`config.mk`:
```
export PLATFORM = asap7
export DESIGN_NAME = fifo_read_stream_adapter
export DESIGN_NICKNAME = d
export VERILOG_FILES = /design/src/rtl/fifo_read_stream_adapter.sv
export SDC_FILE = /design/constraint.sdc
export NUM_CORES = 1
export LEC_CHECK = 0
export ABC_AREA = 1
export BUFFER_PORTS_ARGS = -buffer_cell BUFx2_ASAP7_75t_R
export CORE_ASPECT_RATIO = 0.9
export CORE_MARGIN = 1.2
export CORE_UTILIZATION = 54
export CORNER = TC
export DETAILED_ROUTE_END_ITERATION = 6
export MAX_ROUTING_LAYER = M5
export PLACE_DENSITY_LB_ADDON = 0.25
export SETUP_SLACK_MARGIN = 50.0
export SLEW_MARGIN = 15
export SYNTH_ARGS = -nofsm -noshare
export SYNTH_HDL_FRONTEND = slang
export SYNTH_SLANG_ARGS = --single-unit
export TNS_END_PERCENT = 50
```
`constraint.sdc`:
```
# times in ps, capacitances in fF
create_clock -name readClkIn -period 280 [get_ports readClkIn]
set_input_delay 70 -clock readClkIn [delete_from_list [all_inputs] [get_ports readClkIn]]
set_output_delay 70 -clock readClkIn [all_outputs]
set_load 2 [all_outputs]
```
`src/rtl/fifo_read_stream_adapter.sv`:
```
// Adapts an async-FIFO read port (registered empty, 1-cycle read latency) to a valid/ready stream
// through a 2-entry buffer; optional stall counter enabled by FIFO_STREAM_STALL_COUNT_EN.
module fifo_read_stream_adapter #(
   parameter int dataWidth = 8
) (
   input  logic                 readClkIn,
   input  logic                 readRstIn,
   input  logic                 fifoEmptyIn,
   output logic                 readEnableOut,
   input  logic [dataWidth-1:0] readDataIn,
   output logic [dataWidth-1:0] outDataOut,
   output logic                 outValidOut,
   input  logic                 outReadyIn,
   output logic [1:0]           wordCountOut
`ifdef FIFO_STREAM_STALL_COUNT_EN
   ,
   output logic [15:0]          stallCountOut
`endif
);

   logic [dataWidth-1:0] mem_q [2];
   logic                 head_q;
   logic                 tail_q;
   logic [1:0]           occ_q;
   logic [1:0]           occ_d;
   logic                 valid_q;
   logic                 in_flight_q;
   logic                 pop;
   logic                 push;
   logic [1:0]           credit;

   // A word read last cycle lands in the buffer now, so it already holds a slot in the credit.
   assign pop    = valid_q & outReadyIn;
   assign push   = in_flight_q;
   assign credit = occ_q + {1'b0, in_flight_q};

   assign readEnableOut = ~readRstIn & ~fifoEmptyIn &
                          ((credit < 2'd2) | ((credit == 2'd2) & pop));

   // NOTE: give every combinational output a default before the case so no latch is inferred.
   always_comb begin
      occ_d = occ_q;
      case ({push, pop})
         2'b10:   occ_d = occ_q + 2'd1;
         2'b01:   occ_d = occ_q - 2'd1;
         default: occ_d = occ_q;
      endcase
   end

   // NOTE: sequential state uses non-blocking assignments only; the two data entries are reset
   // so the stream data reads as zero out of reset (cheap at this depth).
   always_ff @(posedge readClkIn) begin
      if (readRstIn) begin
         mem_q[0]    <= '0;
         mem_q[1]    <= '0;
         head_q      <= 1'b0;
         tail_q      <= 1'b0;
         occ_q       <= 2'd0;
         valid_q     <= 1'b0;
         in_flight_q <= 1'b0;
      end else begin
         in_flight_q <= readEnableOut;
         occ_q       <= occ_d;
         valid_q     <= (occ_d != 2'd0);
         if (push) begin
            mem_q[tail_q] <= readDataIn;
            tail_q        <= ~tail_q;
         end
         if (pop) begin
            head_q <= ~head_q;
         end
      end
   end

   assign outDataOut   = mem_q[head_q];
   assign outValidOut  = valid_q;
   assign wordCountOut = occ_q;

`ifdef FIFO_STREAM_STALL_COUNT_EN
   logic [15:0] stall_q;

   // Counts cycles the consumer holds off a valid word; sticks at all-ones.
   always_ff @(posedge readClkIn) begin
      if (readRstIn) begin
         stall_q <= 16'd0;
      end else if (valid_q & ~outReadyIn & (stall_q != 16'hFFFF)) begin
         stall_q <= stall_q + 16'd1;
      end
   end

   assign stallCountOut = stall_q;
`endif

endmodule

```
---- Word-level counts from Yosys, hierarchy flattened ----
Memory sizes are Yosys's and may differ from the RTL's. A register that Yosys moved wholly into a read port is not among the register bits.
Index checks and enable logic that the tools add are counted.
storage, ports and cells
  latch bits .............................. 0
  word-level logic and storage cells ...... 35
  RAM bits ................................ 16
  memory bits (read-only) ................. 0
  memories kept ........................... 1
  register bits after elaboration ......... 6
  bits of input ports ..................... 12
operators by class
  muxes and demuxes ....................... 11
  bitwise operators ....................... 9
  order comparisons ....................... 1
  multipliers ............................. 0
  divide/modulo/power cells ............... 0
  shift-type cells ........................ 0
  reduce and logical (&&, ||, !) cells .... 2
  add/sub/neg operators ................... 3
  equal/unequal tests ..................... 3
memory list
  name   depth  width  read ports  clocked after memory_dff  write ports  line  RTL
  mem_q  2      8      1           1                         2            21    logic [dataWidth-1:0] mem_q [2];
operators with widths
  operator                                              count
  2-to-1 mux 1 bit                                      9
  2-to-1 mux 8 bit                                      1
  OR reduction 8 bit                                    1
  bitwise AND 1 bit                                     4
  equality test 2 bit (second input constant)           2
  inverter 1 bit                                        4
  case mux 2 bit (2 select lines)                       1
  adder 2 x 1 -> 2 bit                                  1
  adder 2 x 1 -> 2 bit (second input constant)          1
  equality test 2 x 1 -> 1 bit (second input constant)  1
  less-than comparator 2 bit (second input constant)    1
  nonzero test 2 bit                                    1
  subtractor 2 x 1 -> 2 bit (second input constant)     1
  OR 1 bit                                              1

---- Logic depth before layout (Yosys ltp) ----
  depth in word-level cells ............... 5
  mapped depth ............................ 5
  depth with buffers taken out ............ 5

---- Worst setup path before layout ----
No wires, ideal clock.
  kind .................................... flip-flop to output port
  start ................................... reg in_flight_q
  end ..................................... out readEnableOut
  path buffers ............................ 0
  data arrival time ....................... 162.7 ps
  setup slack ............................. 47.3 ps
  cell stages (with the launch flop) ...... 4
  path through ............................ DFFHQNx1 -> NOR2x1 -> XOR2x2 -> OA21x2
between the ends
  longest elaborated chain between the ends .. 5
  elaborated cells between the ends (all ways) .. 6
RTL lines
  item                      line  RTL
  start: declaration        27    logic in_flight_q;
  start signal: assignment  62    in_flight_q <= readEnableOut;
  adder 2 x 1 -> 2 bit *    35    assign credit = occ_q + {1'b0, in_flight_q};
  equality test 2 bit       38    ((credit < 2'd2) | ((credit == 2'd2) & pop));
  bitwise AND 1 bit         38
  OR 1 bit *                38
  bitwise AND 1 bit *       37    assign readEnableOut = ~readRstIn & ~fifoEmptyIn &
  end: declaration          9     output logic readEnableOut,
Mark *: on every way between the ends. The rest lies on a longest branch, timed or not.

---- Worst setup path after layout ----
  start ................................... reg occ_q[0], in the netlist wordCountOut[0]
  end ..................................... out readEnableOut
between the ends
  longest elaborated chain between the ends .. 5
  elaborated cells between the ends (all ways) .. 6
RTL lines
  item                      line  RTL
  start: declaration        24    logic [1:0] occ_q;
  start signal: assignment  58    occ_q <= 2'd0;
  start signal: assignment  63    occ_q <= occ_d;
  adder 2 x 1 -> 2 bit *    35
  equality test 2 bit       38
  bitwise AND 1 bit         38
  OR 1 bit *                38
  bitwise AND 1 bit *       37
Marks and branches as above.

==> flow_summary_export.csv <==
group,metric,value,unit
synth,yosys_warnings,1,
floorplanning,initial_core_util,56.8,%
synth,netlist_area,15.2,sq um
setup_path,crit_required,210,ps
setup_path,arrival,224,ps
cts,cts.root.buffer_cell,"BUFx2",
placement,dp_hpwl,191,um
setup_path,worst-path-max-fanout,4,
hold_path,worstHoldPathType,"input port to flop",
cts,cts_max_level,1,
placement,io_buffers,23,
cells_and_area,synthToLayoutAreaGrowth,27.3,%
timing,worst_slack,-14.3,ps
floorplanning,std_cell_rows,18,
grt,grt_pass1_wl,456,um
drt,via_per_inst,5.55,
drt,routedWlPerCell,1.48,um
synth,ys_types,21,
setup_path,crit_type,"flop to output port",
synth,synthArstFlopShare,0,%
run,cap_viol_max_count,0,
cts,clk_pin_slew_worst_paths,40,ps
power,power.internal,200,uW
synth,syn_inst,113,
hold_path,hold_depth,2,
grt,grt_pass1_vias,1033,
power,combPwrFrac,37.1,%
synth,syn_nets,125,
synth,synthTopCellsByCount,"23 x DFFHQNx1, 23 x INVx1, 18 x NOR2x1, 16 x AO22x2, 9 x AO21x1",
power,ir_drop,6.51,mV
setup_path,rrSetupSlack,62,ps
synth,synthTopCellsByArea,"DFFHQNx1 44%, AO22x2 15%, NOR2x1 10%",
power,clkPwrFrac,18.6,%
status,status,"finished, violations left",
cts,clk_latency,48,ps
power,power_density,15400,nW/um^2
setup_path,startpoint_type,"flop",
timing,fmax,3.40,GHz
power,power.leakage,0.0180,uW
floorplanning,dieWidth,7.99,um
grt,overflow,0,
timing,finalSetupViolations,1,
cells_and_area,final_nets,159,
timing,rsz0062_at_grt,"yes",
floorplanning,dieArea,59.4,sq um
cts,clock_path_buffers,2,
synth,yosysSeqAreaShare,44.1,%
synth,synth-compound-area-share,26.3,%
grt,grt_max_degree,14,
cells_and_area,drive_above_1_share,46.6,%
timing,worstMarginPinSlew,45.7,ps
timing,relSlewSlack,85.7,%
cts,cts_tree,"built",
synth,ys_ff_latch,23,
synth,synthAdderAreaFrac,0,%
synth,avgSynthCellArea,0.134,sq um
grt,grt_util_all_layers,7.48,%
cells_and_area,diodes,0,
drt,drt_iter0_drc,28,
drt,antenna_left,0,
timing,fin_setup_tns,-14.3,ps
timing,hold_viol_final,0,
synth,synth_comb_area_leader,"compound AO/OA/AOI/OAI gates",
floorplanning,die_h,7.43,um
power,power.net_switching,98.4,uW
placement,post_dp_cell_area,17.7,sq um
floorplanning,num_io_pins,24,
synth,synth_xor_xnor_area_share,3.26,%
drt,vias,1011,
cells_and_area,n_fill_cell,137,
power,seqPwrFrac,44.3,%
timing,min_period,294,ps
setup_path,r2r_cells,5,
status,violations,"setup timing",
setup_path,endpoint_kind,"output port",
cells_and_area,fin_area,19.3,sq um
synth,synth-simple-area-share,16.2,%
drt,wl,269,um
timing,slew_viol_final,0,
cts,cts_buffers,3,
placement,place_congestion,0.486,
drt,dr.pass1.iters,3,
power,switching_share,33.0,%
synth,synth_top_area_share,44.1,%
cts,clock-sinks,23,
timing,final.setup_skew,3.16,ps
floorplanning,core-area,26.8,sq um
synth,yosys.area.top_type,"DFFHQNx1",
drt,route.detailed.drc,0,
synth,synth_ff_type,"DFFHQNx1",
timing,timing.final.crit_share,105,%
-- kinds of logic (layout without fill, tap and decap cells) --
| logic type | after synthesis | count (layout) |
|---|---|---|
| AOI/OAI and AO/OA | 33 | 33 |
| buffers and inverters | 28 | 61 |
| DFF | 23 | 23 |
| and+or+nand+nor | 26 | 26 |
| xor gates and xnor gates | 3 | 3 |
-- final timing paths --
path / from / endpoint
setup / recovery: wordCountOut[0]$_SDFF_PP0_ / readEnableOut
hold / removal: readDataIn[7] / mem_q[0][7]$_SDFFCE_PN0P_
setup reg to reg: in_flight_q$_SDFF_PP0_ / mem_q[1][7]$_SDFFCE_PN0P_
hold reg to reg: mem_q[0][1]$_SDFFCE_PN0P_ / mem_q[0][1]$_SDFFCE_PN0P_
-- critical path, cell delays in order, from the launching register on --
cell and delay, ps:
DFFHQNx1 73, NOR2x1 25, XOR2x2 39, OA21x2 22, BUFx6f 16
-- cell usage in the layout (no fill, tap or decap), types with 2 or more instances in the layout --
cell type	synthesis	final
AOI21x1	2	2
AND3x1	2	2
DFFHQNx1	23	23
OA21x2	4	4
BUFx2	0	16
OAI21x1	2	2
NAND2x1	2	2
INVx1	23	23
AO21x1	9	9
NOR2x1	18	13
XOR2x2	2	2
BUFx6f	1	2
NOR2x2	0	5
AO22x2	16	16
BUFx3	1	17
-- sequential cells by signal, indices dropped and copies added, names as in the netlist, named ones only --
| register | count |
|---|---|
| head_q | 1 |
| in_flight_q | 1 |
| mem_q | 16 |
| outValidOut | 1 |
| tail_q | 1 |
| wordCountOut | 2 |
-- layout make-up --
cell class | instances | area [sq um] | share of cell area [%]
multi-input combinational | 62 | 7.25 | 37.5
sequential | 23 | 6.71 | 34.7
timing repair buffer | 32 | 2.73 | 14.1
inverter | 25 | 1.18 | 6.11
tap | 36 | 1.05 | 5.43
clock buffer | 4 | 0.423 | 2.19
-- metal layers --
layer | up-vias | GRT usage, % | wire length, um
M7 | - | - | 0
M2 | 521 | 12.7 | 105
M6 | 0 | - | 0
M5 | 0 | 2.08 | 12
M4 | 16 | 2.14 | 21
M1 | 428 | - | -
M3 | 46 | 11.1 | 129
-- what timing repair did --
action | in CTS | in global routing
hold endpoints to repair | 0 | 0
hold buffers | 0 | 0
endpoints found under the setup margin | 11 | 12
pin swaps | 4 | 3
setup buffers | 6 | 1
gates resized for setup | 15 | 5
gates cloned | 1 | 0
-- power by group through the flow --
stage	combinational, uW	clock (uW)	sequential, uW
2_1_floorplan	72.8	0	135
3_3_place_gp	88.8	0	136
3_5_place_dp	90.1	0	136
4_1_cts	108	55.9	132
5_1_grt	117	58.3	133
6_report	111	55.5	132
-- stage by stage --
stage	std cells	power [uW]	utilization [%]	setup WS, ps	hold WS, ps
floorplan	113	208	-	49.7	64.1
global placement	170	225	66.0	28.9	65.5
detailed placement	170	227	66.0	26.8	65.0
CTS	181	295	71.0	-12.7	33.4
global route	182	308	72.2	-22.3	32.1
finish	182	298	72.2	-14.3	34.3
(Power assumes the default switching activity.)
